This run uses the ASAP7 PDK with modified .lib files. The gates' delay, capacitance and power values were changed, so the results differ from those of the original ASAP7. The other PDK files (.lef, .gds, wire RC) are unchanged.

File: src/rtl/quad_step_decoder.sv
// Quadrature encoder front end: synchronises and glitch-filters A/B/index,
// decodes Gray-code transitions into single-cycle step pulses with direction,
// issues an index load request and keeps a sticky illegal-transition flag.
module quad_step_decoder #(
    parameter int SYNC_STAGES = 2,
    parameter int FILTER_LEN  = 3
) (
    input  logic clk,
    input  logic reset,
    input  logic enc_a,
    input  logic enc_b,
    input  logic enc_idx,
    input  logic index_en,
    input  logic err_clr,
    output logic step_en,
    output logic step_up,
    output logic load_req,
    output logic err,
    output logic tracking
);
    localparam int CW  = $clog2(FILTER_LEN + 1);
    localparam int WW  = $clog2(SYNC_STAGES + 1);
    localparam int NCH = 3;  // bit 0 = A, bit 1 = B, bit 2 = IDX

    typedef enum logic {
        INIT,
        TRACK
    } state_e;

    logic [NCH-1:0] sync_q [SYNC_STAGES];
    logic [NCH-1:0] sync_d [SYNC_STAGES];
    logic [NCH-1:0] filt_q, filt_d;
    logic [CW-1:0]  cnt_q [NCH];
    logic [CW-1:0]  cnt_d [NCH];
    logic [NCH-1:0] prev_q, prev_d;   // filtered levels one cycle earlier
    logic [WW-1:0]  warm_q, warm_d;   // edges since reset, saturating at SYNC_STAGES
    state_e         state_q, state_d;
    logic           step_en_q, step_en_d;
    logic           step_up_q, step_up_d;
    logic           load_req_q, load_req_d;
    logic           err_q, err_d;

    logic [NCH-1:0] sync_out;
    logic           settled;
    logic           a_chg, b_chg, legal, illegal, up_edge;

    assign sync_out = sync_q[SYNC_STAGES-1];

    // Per-bit change detection between the previous and current filtered A/B levels.
    assign a_chg   = filt_q[0] ^ prev_q[0];
    assign b_chg   = filt_q[1] ^ prev_q[1];
    assign legal   = a_chg ^ b_chg;
    assign illegal = a_chg & b_chg;
    // A moving while A==B, or B moving while A!=B, is the A-leads-B (up) direction.
    assign up_edge = (a_chg & ~(prev_q[0] ^ prev_q[1])) | (b_chg & (prev_q[0] ^ prev_q[1]));

    // Synchroniser shift: raw inputs enter stage 0 and move one stage per cycle.
    always_comb begin
        sync_d[0] = {enc_idx, enc_b, enc_a};
        for (int i = 1; i < SYNC_STAGES; i++) begin
            sync_d[i] = sync_q[i-1];
        end
    end

    // Glitch filter: accept a new level only after FILTER_LEN consecutive differing samples.
    always_comb begin
        // NOTE: every combinational output gets a default before any branch, so no path can leave a latch behind.
        filt_d = filt_q;
        for (int c = 0; c < NCH; c++) begin
            cnt_d[c] = '0;
            if (sync_out[c] != filt_q[c]) begin
                if (cnt_q[c] == CW'(FILTER_LEN - 1)) begin
                    filt_d[c] = sync_out[c];
                end else begin
                    cnt_d[c] = cnt_q[c] + CW'(1);
                end
            end
        end
    end

    // Settle check: sync chain flushed since reset, no filter mid-count, sync agrees with filtered level.
    always_comb begin
        settled = (sync_out == filt_q) && (warm_q == WW'(SYNC_STAGES));
        for (int c = 0; c < NCH; c++) begin
            if (cnt_q[c] != '0) begin
                settled = 1'b0;
            end
        end
    end

    // Decoder FSM next state and registered outputs.
    always_comb begin
        state_d    = state_q;
        step_en_d  = 1'b0;
        step_up_d  = step_up_q;
        load_req_d = 1'b0;
        err_d      = err_q & ~err_clr;
        prev_d     = filt_q;
        warm_d     = warm_q;
        if (warm_q != WW'(SYNC_STAGES)) begin
            warm_d = warm_q + WW'(1);
        end
        case (state_q)
            INIT: begin
                if (settled) begin
                    state_d = TRACK;
                end
            end
            TRACK: begin
                if (legal) begin
                    step_en_d = 1'b1;
                    step_up_d = up_edge;
                end
                if (illegal) begin
                    err_d = 1'b1;  // set wins over err_clr
                end
                if (index_en && !prev_q[2] && filt_q[2]) begin
                    load_req_d = 1'b1;
                end
            end
            default: state_d = INIT;
        endcase
    end

    // State register; every flop, including the synchroniser array, has an async reset.
    always_ff @(posedge clk or posedge reset) begin
        if (reset) begin
            // NOTE: the synchroniser array is reset too, because the INIT settle check reads its contents.
            for (int i = 0; i < SYNC_STAGES; i++) begin
                sync_q[i] <= '0;
            end
            for (int c = 0; c < NCH; c++) begin
                cnt_q[c] <= '0;
            end
            filt_q     <= '0;
            prev_q     <= '0;
            warm_q     <= '0;
            state_q    <= INIT;
            step_en_q  <= 1'b0;
            step_up_q  <= 1'b1;
            load_req_q <= 1'b0;
            err_q      <= 1'b0;
        end else begin
            // NOTE: non-blocking assignments so every flop samples the same pre-edge values.
            for (int i = 0; i < SYNC_STAGES; i++) begin
                sync_q[i] <= sync_d[i];
            end
            for (int c = 0; c < NCH; c++) begin
                cnt_q[c] <= cnt_d[c];
            end
            filt_q     <= filt_d;
            prev_q     <= prev_d;
            warm_q     <= warm_d;
            state_q    <= state_d;
            step_en_q  <= step_en_d;
            step_up_q  <= step_up_d;
            load_req_q <= load_req_d;
            err_q      <= err_d;
        end
    end

    assign step_en  = step_en_q;
    assign step_up  = step_up_q;
    assign load_req = load_req_q;
    assign err      = err_q;
    assign tracking = (state_q == TRACK);

endmodule

File: config.mk
export PLATFORM = asap7
export DESIGN_NAME = quad_step_decoder
export DESIGN_NICKNAME = d
export VERILOG_FILES = /design/src/rtl/quad_step_decoder.sv
export SDC_FILE = /design/constraint.sdc
export NUM_CORES = 1
export LEC_CHECK = 0
export BUFFER_PORTS_ARGS = -buffer_cell BUFx3_ASAP7_75t_R
export CAP_MARGIN = 10
export CORE_UTILIZATION = 51
export CORNER = TC
export DETAILED_ROUTE_END_ITERATION = 10
export PLACE_DENSITY_LB_ADDON = 0.1
export SKIP_LAST_GASP = 1
export SYNTH_ARGS = -nofsm -noshare
export SYNTH_HDL_FRONTEND = slang
export SYNTH_SLANG_ARGS = --single-unit
export TC_NLDM_LIB_FILES = /design/modified/asap7sc7p5t_AO_RVT_TT_nldm_211120.lib /design/modified/asap7sc7p5t_INVBUF_RVT_TT_nldm_220122.lib /design/modified/asap7sc7p5t_OA_RVT_TT_nldm_211120.lib /design/modified/asap7sc7p5t_SIMPLE_RVT_TT_nldm_211120.lib /design/modified/asap7sc7p5t_SEQ_RVT_TT_nldm_220123.lib
File: constraint.sdc
# times in ps, capacitances in fF
create_clock -name clk -period 165 [get_ports clk]
set_input_delay 24.75 -clock clk [delete_from_list [all_inputs] [get_ports clk]]
set_output_delay 24.75 -clock clk [all_outputs]
set_load 0.5 [all_outputs]
File: asap7_excerpts/config.mk
# Some lines of asap7/config.mk
# The design's config.mk overrides what is set with ?=.
export DONT_USE_CELLS          = *x1p*_ASAP7* *xp*_ASAP7*
export DONT_USE_CELLS          += SDF* ICG*
export IO_PLACER_H             ?= M4
export IO_PLACER_V             ?= M5
export PLACE_DENSITY ?= 0.60
export MIN_ROUTING_LAYER       ?= M2
export MIN_CLK_ROUTING_LAYER   ?= M4
export MAX_ROUTING_LAYER       ?= M7
File: asap7_excerpts/tech.lef
# Some lines of asap7/lef/asap7_tech_1x_201209.lef
LAYER M2
  TYPE ROUTING ;
  DIRECTION HORIZONTAL ;
  WIDTH 0.018 ;
  PITCH 0.045 0.036 ;
END M2
LAYER M3
  TYPE ROUTING ;
  DIRECTION VERTICAL ;
  PITCH 0.036 ;
  WIDTH 0.018 ;
END M3
LAYER M4
  TYPE ROUTING ;
  DIRECTION HORIZONTAL ;
  PITCH 0.048 ;
  WIDTH 0.024 ;
END M4
LAYER M5
  TYPE ROUTING ;
  DIRECTION VERTICAL ;
  PITCH 0.048 ;
  WIDTH 0.024 ;
END M5
LAYER M6
  TYPE ROUTING ;
  DIRECTION HORIZONTAL ;
  PITCH 0.064 ;
  WIDTH 0.032 ;
END M6
LAYER M7
  TYPE ROUTING ;
  DIRECTION VERTICAL ;
  PITCH 0.064 ;
  WIDTH 0.032 ;
  TYPE ROUTING ;
  DIRECTION VERTICAL ;
END M7
# Some lines of asap7/lef/asap7sc7p5t_28_R_1x_220121a.lef
SITE asap7sc7p5t
  CLASS CORE ;
  SIZE 0.054 BY 0.270 ;
END asap7sc7p5t
File: asap7_excerpts/setRC.tcl
# Some lines of asap7/setRC.tcl
# Resistance in kohm and capacitance in fF, per um of wire. Final timing uses extracted values instead.
set_layer_rc -layer M2 -resistance 4.62311E-02 -capacitance 1.84542E-01
set_layer_rc -layer M3 -resistance 3.63251E-02 -capacitance 1.53955E-01
set_layer_rc -layer M4 -resistance 2.03083E-02 -capacitance 1.89434E-01
set_layer_rc -layer M5 -resistance 1.93005E-02 -capacitance 1.71593E-01
set_layer_rc -layer M6 -resistance 1.18619E-02 -capacitance 1.76146E-01
set_layer_rc -layer M7 -resistance 1.25311E-02 -capacitance 1.47030E-01
set_wire_rc -signal -resistance 3.23151E-02 -capacitance 1.73323E-01
set_wire_rc -clock -resistance 5.13971E-02 -capacitance 1.44549E-01
File: asap7_excerpts/modified/cells.lib
/* modified .lib: these are not the original PDK's values */
/* Excerpt of the modified library that the flow read. Cells: for some kinds of gate, the type with
   the most instances after synthesis of the first run. It also covers part of the worst setup path
   after synthesis of the first run. Some of that path's arcs have their delay table, with only the
   index points near the path's slews and loads. Of an arc's conditions, only those that set its
   delay on the path are kept. The other tables are samples, cut to their first index points. All
   files have the units and conditions of the first. Everything else is left out. */
/* /design/modified/asap7sc7p5t_AO_RVT_TT_nldm_211120.lib (modified) */
library (asap7sc7p5t_AO_RVT_TT_nldm_211120) {
  delay_model : table_lookup;
  capacitive_load_unit (1,ff);
  leakage_power_unit : "1pW";
  time_unit : "1ps";
  voltage_unit : "1V";
  nom_voltage : 0.7;
  lu_table_template (delay_template_7x7_x1) {
    variable_1 : input_net_transition;
    variable_2 : total_output_net_capacitance;
  }
  cell (AO21x1_ASAP7_75t_R) {
    area : 0.08748;
    leakage_power () {
      value : 268.146;
    }
    pin (Y) {
      direction : output;
      function : "(A1 * A2) + (B)";
      max_capacitance : 46.08;
      timing () {
        related_pin : "A1";
        timing_sense : positive_unate;
        timing_type : combinational;
        cell_rise (delay_template_7x7_x1) {
          index_1 ("5, 10, 20");
          index_2 ("0.72, 1.44");
          values ( \
            "11.9482, 14.2934", \
            "12.7422, 15.0862", \
            "14.2005, 16.547" \
          );
        }
      }
    }
    pin (A1) {
      direction : input;
      capacitance : 0.767314;
    }
    pin (A2) {
      direction : input;
      capacitance : 0.786628;
    }
    pin (B) {
      direction : input;
      capacitance : 0.787617;
    }
  }
}
/* /design/modified/asap7sc7p5t_INVBUF_RVT_TT_nldm_220122.lib (modified) */
library (asap7sc7p5t_INVBUF_RVT_TT_nldm_211120) {
  lu_table_template (delay_template_7x7_x1) {
    variable_1 : input_net_transition;
    variable_2 : total_output_net_capacitance;
  }
  power_lut_template (power_template_7x7_x1) {
    variable_1 : input_transition_time;
    variable_2 : total_output_net_capacitance;
  }
  cell (INVx1_ASAP7_75t_R) {
    area : 0.04374;
    leakage_power () {
      value : 69.576;
    }
    pin (Y) {
      direction : output;
      function : "!A";
      max_capacitance : 46.08;
      timing () {
        related_pin : "A";
        timing_sense : negative_unate;
        timing_type : combinational;
        cell_rise (delay_template_7x7_x1) {
          index_1 ("5, 10");
          index_2 ("0.72, 1.44, 2.88");
          values ( \
            "8.56487, 12.2032, 19.3136", \
            "10.7872, 14.4037, 21.468" \
          );
        }
      }
      internal_power () {
        related_pin : "A";
        rise_power (power_template_7x7_x1) {
          index_1 ("5, 10, 20");
          index_2 ("0.72, 1.44");
          values ( \
            "0.0984766, 0.101053", \
            "0.094152, 0.0965828", \
            "0.0926356, 0.0941722" \
          );
        }
      }
    }
    pin (A) {
      direction : input;
      capacitance : 0.681921;
    }
  }
}
/* /design/modified/asap7sc7p5t_OA_RVT_TT_nldm_211120.lib (modified) */
library (asap7sc7p5t_OA_RVT_TT_nldm_211120) {
  lu_table_template (delay_template_7x7_x1) {
    variable_1 : input_net_transition;
    variable_2 : total_output_net_capacitance;
  }
  cell (OA21x2_ASAP7_75t_R) {
    area : 0.10206;
    leakage_power () {
      value : 487.232;
    }
    pin (Y) {
      direction : output;
      function : "(A1 * B) + (A2 * B)";
      max_capacitance : 92.16;
      timing () {
        related_pin : "A2";
        timing_sense : positive_unate;
        timing_type : combinational;
        cell_rise (delay_template_7x7_x1) {
          index_1 ("5, 10, 20, 40, 80");
          index_2 ("1.44, 2.88");
          values ( \
            "21.1034, 24.8861", \
            "22.6177, 26.4017", \
            "25.8339, 29.6526", \
            "31.3716, 35.2426", \
            "38.6476, 42.548" \
          );
        }
      }
    }
    pin (A1) {
      direction : input;
      capacitance : 0.599059;
    }
    pin (A2) {
      direction : input;
      capacitance : 0.631682;
    }
    pin (B) {
      direction : input;
      capacitance : 0.618466;
    }
  }
}
/* /design/modified/asap7sc7p5t_SIMPLE_RVT_TT_nldm_211120.lib (modified) */
library (asap7sc7p5t_SIMPLE_RVT_TT_nldm_211120) {
  lu_table_template (delay_template_7x7_x1) {
    variable_1 : input_net_transition;
    variable_2 : total_output_net_capacitance;
  }
  power_lut_template (power_template_7x7_x1) {
    variable_1 : input_transition_time;
    variable_2 : total_output_net_capacitance;
  }
  cell (AND3x1_ASAP7_75t_R) {
    area : 0.08748;
    leakage_power () {
      value : 203.535;
    }
    pin (Y) {
      direction : output;
      function : "(A * B * C)";
      max_capacitance : 46.08;
      timing () {
        related_pin : "A";
        timing_sense : positive_unate;
        timing_type : combinational;
        cell_rise (delay_template_7x7_x1) {
          index_1 ("5, 10, 20");
          index_2 ("0.72, 1.44");
          values ( \
            "19.7129, 23.117", \
            "20.8791, 24.3258", \
            "23.4586, 26.8062" \
          );
        }
      }
    }
    pin (A) {
      direction : input;
      capacitance : 0.607448;
    }
    pin (B) {
      direction : input;
      capacitance : 0.569605;
    }
    pin (C) {
      direction : input;
      capacitance : 0.568859;
    }
  }
  cell (NOR2x1_ASAP7_75t_R) {
    area : 0.08748;
    leakage_power () {
      value : 130.48;
    }
    pin (Y) {
      direction : output;
      function : "(!A * !B)";
      max_capacitance : 46.08;
      timing () {
        related_pin : "A";
        timing_sense : negative_unate;
        timing_type : combinational;
        cell_rise (delay_template_7x7_x1) {
          index_1 ("5, 10, 20");
          index_2 ("0.72, 1.44");
          values ( \
            "6.7422, 8.78036", \
            "7.83449, 9.88874", \
            "9.56874, 11.8546" \
          );
        }
      }
    }
    pin (A) {
      direction : input;
      capacitance : 1.07146;
    }
    pin (B) {
      direction : input;
      capacitance : 1.08838;
    }
  }
  cell (TIEHIx1_ASAP7_75t_R) {
    area : 0.04374;
    leakage_power () {
      value : 1.66598;
    }
    pin (H) {
      direction : output;
      function : "1";
    }
  }
  cell (XOR2x1_ASAP7_75t_R) {
    area : 0.17496;
    pin (Y) {
      direction : output;
      function : "(A * !B) + (!A * B)";
      max_capacitance : 46.08;
      timing () {
        related_pin : "A";
        timing_sense : positive_unate;
        timing_type : combinational;
        when : "!B";
        cell_rise (delay_template_7x7_x1) {
          index_1 ("20, 40, 80");
          index_2 ("2.88, 5.76");
          values ( \
            "30.1136, 41.1868", \
            "34.633, 45.7073", \
            "40.7099, 51.7431" \
          );
        }
      }
    }
    pin (A) {
      direction : input;
      capacitance : 1.65571;
    }
    pin (B) {
      direction : input;
      capacitance : 1.65961;
    }
  }
  cell (XOR2x2_ASAP7_75t_R) {
    area : 0.16038;
    leakage_power () {
      value : 358.942;
    }
    pin (Y) {
      direction : output;
      function : "(A * !B) + (!A * B)";
      max_capacitance : 92.16;
      internal_power () {
        related_pin : "B";
        when : "!A";
        rise_power (power_template_7x7_x1) {
          index_1 ("5, 10");
          index_2 ("1.44, 2.88");
          values ( \
            "0.150525, 0.155232", \
            "0.148395, 0.153362" \
          );
        }
      }
    }
    pin (A) {
      direction : input;
      capacitance : 1.00371;
    }
    pin (B) {
      direction : input;
      capacitance : 1.05951;
    }
  }
}
/* /design/modified/asap7sc7p5t_SEQ_RVT_TT_nldm_220123.lib (modified) */
library (asap7sc7p5t_SEQ_RVT_TT_nldm_220123) {
  lu_table_template (delay_template_7x7) {
    variable_1 : input_net_transition;
    variable_2 : total_output_net_capacitance;
  }
  power_lut_template (passive_power_template_7x1) {
    variable_1 : input_transition_time;
  }
  cell (DFFASRHQNx1_ASAP7_75t_R) {
    area : 0.37908;
    leakage_power () {
      value : 455.917;
    }
    pin (QN) {
      direction : output;
      function : "IQN";
      max_capacitance : 46.08;
      timing () {
        related_pin : "CLK";
        timing_sense : non_unate;
        timing_type : rising_edge;
        cell_rise (delay_template_7x7) {
          index_1 ("5, 10, 20");
          index_2 ("1.44, 2.88, 5.76");
          values ( \
            "50.2606, 57.8514, 70.4067", \
            "51.7941, 59.3901, 71.9462", \
            "54.7958, 62.3836, 74.9353" \
          );
        }
      }
    }
    pin (CLK) {
      direction : input;
      capacitance : 0.555479;
      internal_power () {
        when : "(!D * !RESETN * !SETN * !QN)";
        rise_power (passive_power_template_7x1) {
          index_1 ("5, 10, 20");
          values ( \
            "0.208271, 0.206004, 0.202198" \
          );
        }
      }
    }
    pin (D) {
      direction : input;
      capacitance : 0.674015;
    }
    pin (RESETN) {
      direction : input;
      capacitance : 0.887748;
    }
    pin (SETN) {
      direction : input;
      capacitance : 1.29534;
    }
    ff (IQN,IQNN) {
      clear : "!SETN";
      clocked_on : "CLK";
      next_state : "!D";
      preset : "!RESETN";
    }
  }
}
(results with the modified .lib)
### Word level (Yosys, flattened, before mapping)

Index checks and enable logic that the tools add are counted.

| word-level totals | value |
|---|---|
| register bits | 25 |
| bits in latches | 0 |
| memory bits (writable) | 0 |
| memory bits (read-only) | 0 |
| bits of input ports | 7 |
| output and inout port bits | 5 |
| word-level logic and storage cells | 67 |
| memories kept | 0 |

| operators by class | value |
|---|---|
| add/sub/neg operators | 4 |
| $mul | 0 |
| div/mod/pow operators | 0 |
| order comparisons | 0 |
| equality and inequality tests | 9 |
| shifts and indexed selects | 0 |
| multiplexer cells | 17 |
| bitwise logic cells | 11 |
| reduce and logical (&&, ||, !) cells | 11 |

Operators with widths:

| cell | count |
|---|---|
| $mux 2 | 6 |
| $mux 1 | 11 |
| $add 2x1->2 const B | 4 |
| $eq 2x2->1 const B | 4 |
| $reduce_and 2->1 | 4 |
| $reduce_bool 2->1 | 3 |
| $and 1x1->1 | 4 |
| $xor 1x1->1 | 4 |
| $eq 3x3->1 | 1 |
| $logic_and 1x1->1 | 3 |
| $ne 1x1->1 | 3 |
| $ne 2x2->1 const B | 1 |
| $not 1->1 | 2 |
| $logic_not 1->1 | 1 |
| $or 1x1->1 | 1 |

### Depth between registers and ports, before layout

Gate-level depths: netlist of the first run.

| logic depth | value |
|---|---|
| word-level depth | 7 |
| mapped depth | 3 |
| depth with buffers taken out | 3 |

### Least setup slack after synthesis of the first run

OpenSTA, ideal clock, no wires.

| timing path | value |
|---|---|
| path type | reg2reg |
| from | reg filt_q[0] |
| to | reg step_up_q (netlist: step_up) |
| setup time | 16.8 ps |
| arrival | 151.0 ps |
| required time | 148.2 ps |
| path slack | -2.8 ps |
| cell stages (with the launch flop) | 4 |
| path buffers | 0 |
| period minus slack after synthesis | 167.8 ps |
| path through | DFFASRHQNx1 XOR2x1 OA21x2 OA21x2 |

| on the way | value |
|---|---|
| cells in the longest elaborated chain, start to end | 3 |
| elaborated cells on any way between the ends | 5 |
| classes of those cells | 4 x bitwise; 1 x reduce/logical |

Ends and longest elaborated chain:

| item | line | RTL |
|---|---|---|
| start: declaration | 32 | `logic [NCH-1:0] filt_q, filt_d;` |
| start signal: assignment | 151 | `filt_q <= filt_d;` |
| $xor 1x1->1 * | 50 | `assign a_chg = filt_q[0] ^ prev_q[0];` |
| $and 1x1->1 or $xor 1x1->1 (tied branches) | 55, 52 |  |
| $or 1x1->1 or $reduce_and 2->1 (tied branches) | - |  |
| end signal: assignment | 156 | `step_up_q <= step_up_d;` |
| end: declaration | 39 | `logic step_up_q, step_up_d;` |

Mark *: on every way between the ends. The rest lies on a longest branch, timed or not.
A chain may end at the register's enable or synchronous reset.

### Worst setup path after layout of the first run

| timing path | value |
|---|---|
| from | reg state_q (netlist: tracking) |
| to | out tracking |

RTL lines:

| item | line | RTL |
|---|---|---|
| start: declaration | 37 | `state_e state_q, state_d;` |
| start signal: assignment | 154 | `state_q <= state_d;` |
| end: declaration | 19 | `output logic tracking` |

No word-level cell between the ends.

### Use of the excerpt's cells after synthesis of the first run

Cells by type:

| library cell | count | area of all instances (um^2) |
|---|---|---|
| DFFASRHQNx1 | 25 | 9.477 |
| INVx1 | 19 | 0.831 |
| AND3x1 | 8 | 0.700 |
| XOR2x2 | 6 | 0.962 |
| OA21x2 | 5 | 0.510 |
| NOR2x1 | 3 | 0.262 |
| AO21x1 | 2 | 0.175 |
| XOR2x1 | 1 | 0.175 |
| TIEHIx1 | 1 | 0.044 |
| other types (7) | 12 | 1.327 |
| total | 82 | 14.463 |

### Slew, load and delay along the worst setup path after synthesis of the first run

OpenSTA, ideal clock, no wires.

| start of the path | value |
|---|---|
| path type | reg2reg |
| clock arrival at the launching flip-flop | 0.0 ps |

Arc by arc:

| library cell | timing arc | edge in and out | input slew (ps) | load (fF) | cell delay (ps) | output arrival (ps) |
|---|---|---|---|---|---|---|
| DFFASRHQNx1 | CLK->QN | rise->rise | 0.0 | 4.93 | 65.3 | 65.3 |
| XOR2x1 | A->Y | rise->rise | 50.2 | 3.04 | 36.8 | 102.0 |
| OA21x2 | A2->Y | rise->rise | 37.4 | 0.63 | 28.5 | 130.5 |
| OA21x2 | A2->Y | rise->rise | 9.7 | 0.67 | 20.5 | 151.0 |

| end of the path | value |
|---|---|
| arrival | 151.0 ps |
| required time | 148.2 ps |
| path slack | -2.8 ps |

(results with the modified .lib)
==> flow_summary.yaml, run 1 <==
power:
  ir_drop_v: 0.0188
  leakagePower_nw: 23.4
  p_per_area_nw_per_um2: 35000
  power_mw: 0.700
clock_network:
  cts_root_buffer: "BUFx2"
  clkSlewWorstSetupHoldPaths_ps: 53
  cts_tree: "built"
  cts_made_buffers: 3
  cts_sinks: 25
  htree_levels: 1
  clk_latency_ps: 57
  clockBufferDepth: 2
critical_path:
  cp_num_buf_inv: 2
  critical_path_class: "flip-flop to output port"
  crit_fanout: 2
  cp_cell_sequence: "INVx2 > BUFx3"
  reg2reg_depth: 3
  r2r-end: "cnt_q[5]"
  timing.rr.start: "filt_q[0]"
  critPathMaxStageDelay_ps: 67
  cp_top_family: "flip-flops"
  required_ps: 140
  cp.arrival_ps: 161
  worst_setup_path_end_kind: "output port"
  slowest_stage: "DFFASRHQNx1"
  startpoint_type: "flip-flop"
  r2r_setup_slack_ps: -12
synthesis:
  synth_cells: 82
  syn-mean-instance-area_um2: 0.176
  netlist.area_leader.share: 0.655
  synth_area_um2: 14.5
  synthSimpleGateAreaFrac: 0.123
  synthTopCellsByArea: "DFFASRHQNx1 (66%), XOR2x2 (6.7%), INVx1 (5.7%)"
  synth_comb_area_leader: "simple AND/OR/NAND/NOR gates"
  synth_seq_area_share: 0.655
  synth_adder_area_share: 0
  yosys_warnings: 1
  synth_compound_area_frac: 0.0554
  ys_seq_elements: 25
  synth_xor_area_frac: 0.102
  synth_top_cell_by_area: "DFFASRHQNx1"
  synthDistinctLibCells: 16
global_routing:
  grt_overflow: 0
  grt_use_total: 0.0524
  grt_pass1_vias: 868
  grt_pass1_wl_um: 345
  grt_max_degree: 16
floorplanning:
  start_util: 0.533
  core_um2: 27.1
  fp.dieH_um: 7.33
  dieArea_um2: 53.7
  die_w_um: 7.33
  num_rows: 19
  ioPinCount: 12
finish:
  fin_cells: 182
  fill_cells: 136
  num-nets-final: 152
  mostFrequentLayoutCells: "DFFASRHQNx1 (25), TIEHIx1 (25), BUFx2 (18), BUFx3 (18), INVx1 (16)"
  design_area_um2: 20.0
  drive_gt1_frac: 0.403
  antennaDiodeCount: 0
  area_delta_synth_final_pct: 38.4
detailed_routing:
  routed_wl_um: 193
  drtPass1Iterations: 2
  via_count: 865
  drt_drc_violations_left: 0
  ant_nets: 0
  viasPerCell: 4.75
  post_drt_wl_per_cell_um: 1.06
  m3WireLength_um: 102
  m2Wirelength_um: 65
  drt-initial-drc-count: 34
  wl_m4_um: 18
hold_path:
  min_to: "load_req"
  hp-start: "index_en"
  whs_path_depth: 4
  holdCritPathClass: "primary input to flip-flop"
timing:
  setup_ws_ps: -21.2
  rsz0062_at_grt: "true"
  tns_ps: -107
  fmax_ghz: 5.37
  slew_violations: 0
  relSlewSlack: 0.752
  worst_slew_pin_slew_ps: 79.3
  fin_skew_ps: 6.25
  fin_crit_ps: 186
  fin_crit_sh: 1.13
  setup_viol: 10
  hold_viol: 0
placement:
  post-place-ws_ps: -5.26
  gp_congestion: 0.476
  port_buffers: 11
  dp_hpwl_um: 138
  dp.cells: 160
  detailed_place.area_um2: 18.1
run_status:
  violations: "negative setup slack"
  status: "finished, violations left"
job:
  maxCapViolCount: 0
## kinds of logic after synthesis
family | after synthesis
AO/OA/AOI/OAI | 8
flip-flops | 25
other | 1
AND/OR/NAND/NOR | 19
XOR/XNOR | 9
buffers and inverters | 20
## worst reg2reg max path: stages, from the launching register on
cell	delay (ps)
DFFASRHQNx1	76
BUFx3	31
XOR2x2	37
AND3x1	24
## where the power goes
group / switching [mW] / internal, mW / leakage [nW]
clock: 0.0637 / 0.0657 / 1.62
combinational: 0.133 / 0.193 / 14.9
sequential: 0.0523 / 0.191 / 6.88
## through the flow
stage | hold slack, ps | utilization
2_1_floorplan | 15.5 | -
3_3_place_gp | 30.7 | 0.666
3_5_place_dp | 30.8 | 0.666
4_1_cts | 9.97 | 0.734
5_1_grt | 8.98 | 0.737
6_report | 11.6 | 0.737
## cell usage after synthesis (all sizes together)
cell and count:
AND3 8, TIEHI 1, XNOR2 2, OA21 5, DFFASRHQN 25, INV 20, XOR2 7, AO32 1
AND2 4, NOR2 3, AO21 2, NOR3 1, AND4 3
## layout make-up
cell class | count | area (um^2) | area share
Sequential cell | 25 | 9.48 | 0.473
Clock buffer | 4 | 0.539 | 0.0269
Multi-Input combinational cell | 36 | 4.05 | 0.202
Timing Repair Buffer | 34 | 2.81 | 0.141
Tie cell | 25 | 1.09 | 0.0546
Tap cell | 38 | 1.11 | 0.0554
Inverter | 20 | 0.933 | 0.0466
## state kept, by name (all words and copies together), names as in the netlist
register  flops
warm_q        2
prev_q        3
sync_d        3
filt_q        3
err           1
load_req      1
step_en       1
sync_out      3
cnt_q         6
step_up       1
tracking      1
## metal layers
| layer | GRT usage | vias up | share of wire |
|---|---|---|---|
| M7 | 0 | - | 0 |
| M6 | 0 | 0 | 0 |
| M5 | 0.0230 | 0 | 0.031 |
| M4 | 0.0242 | 8 | 0.093 |
| M3 | 0.115 | 33 | 0.53 |
| M2 | 0.0953 | 479 | 0.34 |
| M1 | - | 345 | - |
## repair_timing
item / 4_1_cts / 5_1_grt
gates resized for setup: 2 / 0
setup buffers: 2 / 2
pin swaps: 4 / 1
setup endpoints to repair: 8 / 8
hold endpoints to repair: 15 / 0
hold buffers: 15 / 0
## how the worst max path moves through the flow
stage,startpoint,end,slack [ps],depth (start not counted)
2_1_floorplan,filt_q[0],step_up,-3,3
3_3_place_gp,filt_q[0],step_up,-3,3
3_5_place_dp,filt_q[0],step_up,-5,3
4_1_cts,tracking,tracking,-23,2
5_1_grt,tracking,tracking,-29,2
6_report,tracking,tracking,-21,2
No activity file was read; power rests on OpenSTA's default activity.
==> run 2, diff against run 1 <==
--- a/config.mk
+++ b/config.mk
@@ -5,9 +5,10 @@
 export SDC_FILE = /design/constraint.sdc
 export NUM_CORES = 1
 export LEC_CHECK = 0
+export ABC_CLOCK_PERIOD_IN_PS = 190
 export BUFFER_PORTS_ARGS = -buffer_cell BUFx3_ASAP7_75t_R
 export CAP_MARGIN = 10
-export CORE_UTILIZATION = 51
+export CORE_UTILIZATION = 55
 export CORNER = TC
 export DETAILED_ROUTE_END_ITERATION = 10
 export PLACE_DENSITY_LB_ADDON = 0.1
==> constraint.sdc (replaced) <==
# times in ps, capacitances in fF
create_clock -name clk -period 190 [get_ports clk]
set_input_delay 28.5 -clock clk [delete_from_list [all_inputs] [get_ports clk]]
set_output_delay 28.5 -clock clk [all_outputs]
set_load 0.5 [all_outputs]
(results with the modified .lib)
==> run 2 against run 1 <==
Compared with the run above: the run now ends clean; clock skew shrank 1.1 ps; hold slack got worse by 8.2 ps; flip-flop and latch count unchanged; critical path type unchanged; critical endpoint unchanged; highest routed layer unchanged.
==> flow_summary.yaml, run 2 (synthesized netlist as in run 1, its figures left out) <==
detailed_routing:
  post_drt_wl_per_cell_um: 1.07
  ant_nets: 0
  viasPerCell: 4.80
  drt_drc_violations_left: 0
  routed_wl_um: 185
  via_count: 830
  drtPass1Iterations: 2
  drt-initial-drc-count: 16
timing:
  slew_violations: 0
  fin_skew_ps: 5.17
  fin_crit_sh: 0.984
  worst_slew_pin_slew_ps: 55.2
  fmax_ghz: 5.35
  fin_crit_ps: 187
  setup_viol: 0
  relSlewSlack: 0.827
  holdWs_ps: 3.40
  rsz0062_at_grt: "true"
  hold_viol: 0
critical_path:
  critical_path_class: "flip-flop to output port"
  cp.arrival_ps: 158
  cp_cell_sequence: "INVx2 > BUFx3"
  slowest_stage: "DFFASRHQNx1"
  crit_fanout: 2
  critPathMaxStageDelay_ps: 67
  worst_setup_path_end_kind: "output port"
  required_ps: 162
  r2r_setup_slack_ps: 12
  r2r-end: "step_en"
  reg2reg_depth: 3
  timing.rr.start: "filt_q[0]"
  startpoint_type: "flip-flop"
global_routing:
  m4_usage: 0.0207
  globalRoutem2Util: 0.0970
  grt_use_total: 0.0514
  grt_pass1_vias: 839
  grt_overflow: 0
  grt_busiest_layer: "M3"
  use_m3: 0.108
  grt_pass1_wl_um: 327
  grt_max_degree: 26
job:
  maxCapViolCount: 0
power:
  leakagePower_nw: 20.8
  p_per_area_nw_per_um2: 28900
  comb_power_share: 0.475
  p_seq_frac: 0.390
  p_sw_mw: 0.207
  ir_drop_v: 0.0152
  p_clk_frac: 0.135
  swShare: 0.375
  p_int_mw: 0.345
placement:
  detailed_place.area_um2: 17.7
  port_buffers: 11
  dp_hpwl_um: 133
  gp_congestion: 0.479
  dp.cells: 154
floorplanning:
  start_util: 0.586
  fp.dieH_um: 7.13
  dieArea_um2: 50.8
  die_w_um: 7.13
  core_um2: 24.7
  num_rows: 18
  ioPinCount: 12
finish:
  num-nets-final: 145
  antennaDiodeCount: 0
  mostFrequentLayoutCells: "DFFASRHQNx1 (25), TIEHIx1 (25), INVx1 (18), BUFx2 (16), BUFx3 (14)"
  area_delta_synth_final_pct: 32.2
  drive_gt1_frac: 0.358
  largest_reg_flops: 6
  design_area_um2: 19.1
  fin_cells: 173
  largest-register: "cnt_q"
  fill_cells: 133
clock_network:
  clk_latency_ps: 55
  cts_made_buffers: 3
  cts_root_buffer: "BUFx2"
  clockBufferDepth: 2
  cts_tree: "built"
  cts_sinks: 25
  clkSlewWorstSetupHoldPaths_ps: 48
  htree_levels: 1
hold_path:
  holdCritPathClass: "primary input to flip-flop"
  min_to: "err"
  whs_path_depth: 4
  hp-start: "err_clr"
run_status:
  status: "finished clean"
[run 2: changes by cell type in the layout (fill, tap and decap cells not counted)]
cell     delta
BUFx3       -4
BUFx16f     -1
INVx1       +2
BUFx2       -2
INVx2       -2
[run 2: critical path, delay by kind of cell, from the launching register on]
| kind | cells | cell delay [ps] |
|---|---|---|
| flops | 1 | 67 |
| buf+inv | 2 | 37 |
[run 2: per-stage QoR]
step	util	setup WS [ps]	total power, mW	setup TNS (ps)
after CTS	0.765	0.675	0.547	0
after detailed placement	0.716	16.7	0.462	0
after global placement	0.716	20.1	0.457	0
after floorplan	-	19.6	0.417	0
final	0.775	3.02	0.552	0
after global routing	0.775	-4.81	0.573	-5.76
[run 2: cell type report]
type                       count  area (um^2)  area share
sequential                    25         9.48       0.496
multi-input combinational     36         4.05       0.212
timing repair buffer          27         2.25       0.117
tie                           25         1.09      0.0572
tap                           36         1.05      0.0549
inverter                      20        0.904      0.0473
clock buffer                   4        0.292      0.0153
[run 2: power by group through the flow]
stage | sequential (mW) | combinational (mW) | clock, mW
after CTS | 0.215 | 0.258 | 0.0751
after global routing | 0.219 | 0.274 | 0.0798
after detailed placement | 0.219 | 0.243 | 0
final | 0.215 | 0.262 | 0.0745
after floorplan | 0.213 | 0.204 | 0
after global placement | 0.218 | 0.239 | 0
[run 2: repair_timing]
item | 4_1_cts | 5_1_grt
hold endpoints to repair | 29 | 2
resized for setup | 0 | 1
hold buffers | 10 | 2
setup buffers | 2 | 1
setup endpoints to repair | 1 | 2
[run 2: worst max-delay path by stage]
stage | end | start
after floorplan | step_up | reset
final | tracking | tracking
after detailed placement | step_up | filt_q[0]
after global placement | step_up | filt_q[0]
after global routing | tracking | tracking
after CTS | step_up | step_up
[run 2: metal layers]
layer / routed length (um) / share of wire
M2: 63 / 0.34
M3: 99 / 0.54
M4: 15 / 0.081
M5: 6 / 0.032
M6: 0 / 0
M7: 0 / 0
==> run 3, diff against run 2 <==
--- a/config.mk
+++ b/config.mk
@@ -11,7 +11,7 @@
 export CORE_UTILIZATION = 55
 export CORNER = TC
 export DETAILED_ROUTE_END_ITERATION = 10
-export PLACE_DENSITY_LB_ADDON = 0.1
+export PLACE_DENSITY = 0.77
 export SKIP_LAST_GASP = 1
 export SYNTH_ARGS = -nofsm -noshare
 export SYNTH_HDL_FRONTEND = slang
==> constraint.sdc (replaced) <==
# times in ps, capacitances in fF
create_clock -name clk -period 190 [get_ports clk]
set_input_delay 19 -clock clk [delete_from_list [all_inputs] [get_ports clk]]
set_output_delay 19 -clock clk [all_outputs]
set_load 0.5 [all_outputs]
(results with the modified .lib)
==> run 3 against run 2 <==
Compared with the run above: setup slack improved by 8.2 ps; hold slack improved by 5.9 ps; first-iteration DRC count decreased by 44%; total power decreased by 2.2%; critical path type unchanged; cell area decreased by 0.53%; global-route usage increased by 0.17 points.
==> flow_summary.yaml, run 3 (synthesized netlist as in run 1, its figures left out) <==
run_status:
  status: "finished clean"
timing:
  setup_viol: 0
  relSlewSlack: 0.731
  fin_crit_sh: 0.941
  worst_slew_pin_slew_ps: 86.2
  slew_violations: 0
  fmax_ghz: 5.59
  fin_crit_ps: 179
  setup_ws_ps: 11.2
  hold_viol: 0
  rsz0062_at_grt: "false"
  tns_ps: 0
  fin_skew_ps: 5.53
  holdWs_ps: 9.27
power:
  p_int_mw: 0.337
  ir_drop_v: 0.0132
  leakagePower_nw: 20.3
  p_seq_frac: 0.396
  p_per_area_nw_per_um2: 28400
  p_clk_frac: 0.136
  p_sw_mw: 0.203
  power_mw: 0.540
  comb_power_share: 0.467
  swShare: 0.376
critical_path:
  cp_cell_sequence: "INVx1 > BUFx3"
  required_ps: 171
  worst_setup_path_end_kind: "output port"
  slowest_stage: "DFFASRHQNx1"
  critical_path_class: "flip-flop to output port"
  crit_fanout: 3
  r2r_setup_slack_ps: 11
  critPathMaxStageDelay_ps: 57
  startpoint_type: "flip-flop"
  cp.arrival_ps: 160
finish:
  multiInputGateArea_um2: 4.05
  design_area_um2: 19.0
  mostFrequentLayoutCells: "DFFASRHQNx1 (25), TIEHIx1 (25), INVx1 (19), BUFx2 (18), BUFx3 (13)"
  fin_cells: 173
  fill_cells: 122
  drive_gt1_frac: 0.350
  area_delta_synth_final_pct: 31.5
  largest_reg_flops: 6
  num-nets-final: 145
  utilization: 0.771
  antennaDiodeCount: 0
  ff_latch_area_um2: 9.48
  largest-register: "cnt_q"
floorplanning:
  fp.dieH_um: 7.13
  ioPinCount: 12
  num_rows: 18
  core_um2: 24.7
  die_w_um: 7.13
  dieArea_um2: 50.8
  start_util: 0.586
placement:
  detailed_place.area_um2: 17.6
  dp_hpwl_um: 134
  port_buffers: 11
  gp_congestion: 0.481
  post-place-ws_ps: 16.6
  dp.cells: 154
global_routing:
  grt_use_total: 0.0532
  grt_max_degree: 26
  grt_pass1_vias: 858
  grt_overflow: 0
  grt_pass1_wl_um: 339
clock_network:
  cts_sinks: 25
  clockBufferDepth: 2
  clk_latency_ps: 55
  cts_tree: "built"
  clkSlewWorstSetupHoldPaths_ps: 47
  cts_resized: 0
  cts_made_buffers: 3
  htree_levels: 1
  cts_root_buffer: "BUFx2"
detailed_routing:
  viasPerCell: 4.68
  via_count: 810
  routed_wl_um: 183
  post_drt_wl_per_cell_um: 1.06
  ant_nets: 0
  drtPass1Iterations: 3
  drt_drc_violations_left: 0
  drt-initial-drc-count: 9
hold_path:
  holdCritPathClass: "primary input to flip-flop"
job:
  maxCapViolCount: 0
==> run 3: changes by cell type in the layout (fill, tap and decap cells not counted) <==
| cell | delta |
|---|---|
| INVx2 | -1 |
| BUFx6f | -1 |
| BUFx2 | +2 |
| BUFx3 | -1 |
| INVx1 | +1 |
==> run 3: final cells by class <==
cell class / count / area share
sequential: 25 / 0.498
multi-input combinational: 36 / 0.213
timing repair buffer: 27 / 0.113
tie: 25 / 0.0575
tap: 36 / 0.0552
inverter: 20 / 0.0468
clock buffer: 4 / 0.0153
==> run 3: final timing paths <==
kind	from	endpoint	cells after the start
worst max-delay path	step_up	step_up	2
worst min-delay path	index_en	load_req	4
worst max register to register	filt_q[0]	step_en	3
worst min register to register	sync_d[1]	sync_out[1]	1
max in group asynchronous	reset	step_up	4
min in group asynchronous	reset	prev_q[2]	4
==> run 3: power by group through the flow <==
| stage | sequential [mW] | combinational (mW) | clock, mW |
|---|---|---|---|
| 3_5_place_dp | 0.219 | 0.244 | 0 |
| 3_3_place_gp | 0.217 | 0.239 | 0 |
| 4_1_cts | 0.215 | 0.255 | 0.0748 |
| 5_1_grt | 0.219 | 0.266 | 0.0796 |
| 6_report | 0.214 | 0.252 | 0.0735 |
| 2_1_floorplan | 0.213 | 0.204 | 0 |
==> run 3: repair_timing <==
item,4_1_cts,5_1_grt
hold buffers,14,0
setup endpoints to repair,1,0
setup buffers,1,0
hold endpoints to repair,29,0
==> run 3: per-layer routing <==
metal / routed length, um / track usage / part of all wire / vias to the layer above
M7: 0 / 0 / 0 / -
M6: 0 / 0 / 0 / 0
M5: 5 / 0.0254 / 0.027 / 0
M4: 17 / 0.0207 / 0.093 / 7
M3: 98 / 0.121 / 0.54 / 30
M2: 61 / 0.0908 / 0.33 / 443
M1: - / - / - / 330
==> run 3: worst max-delay path: cells and delay by family, from the launching register on <==
kind	cells	cell delay, ps
flops	1	57
buf+inv	2	48
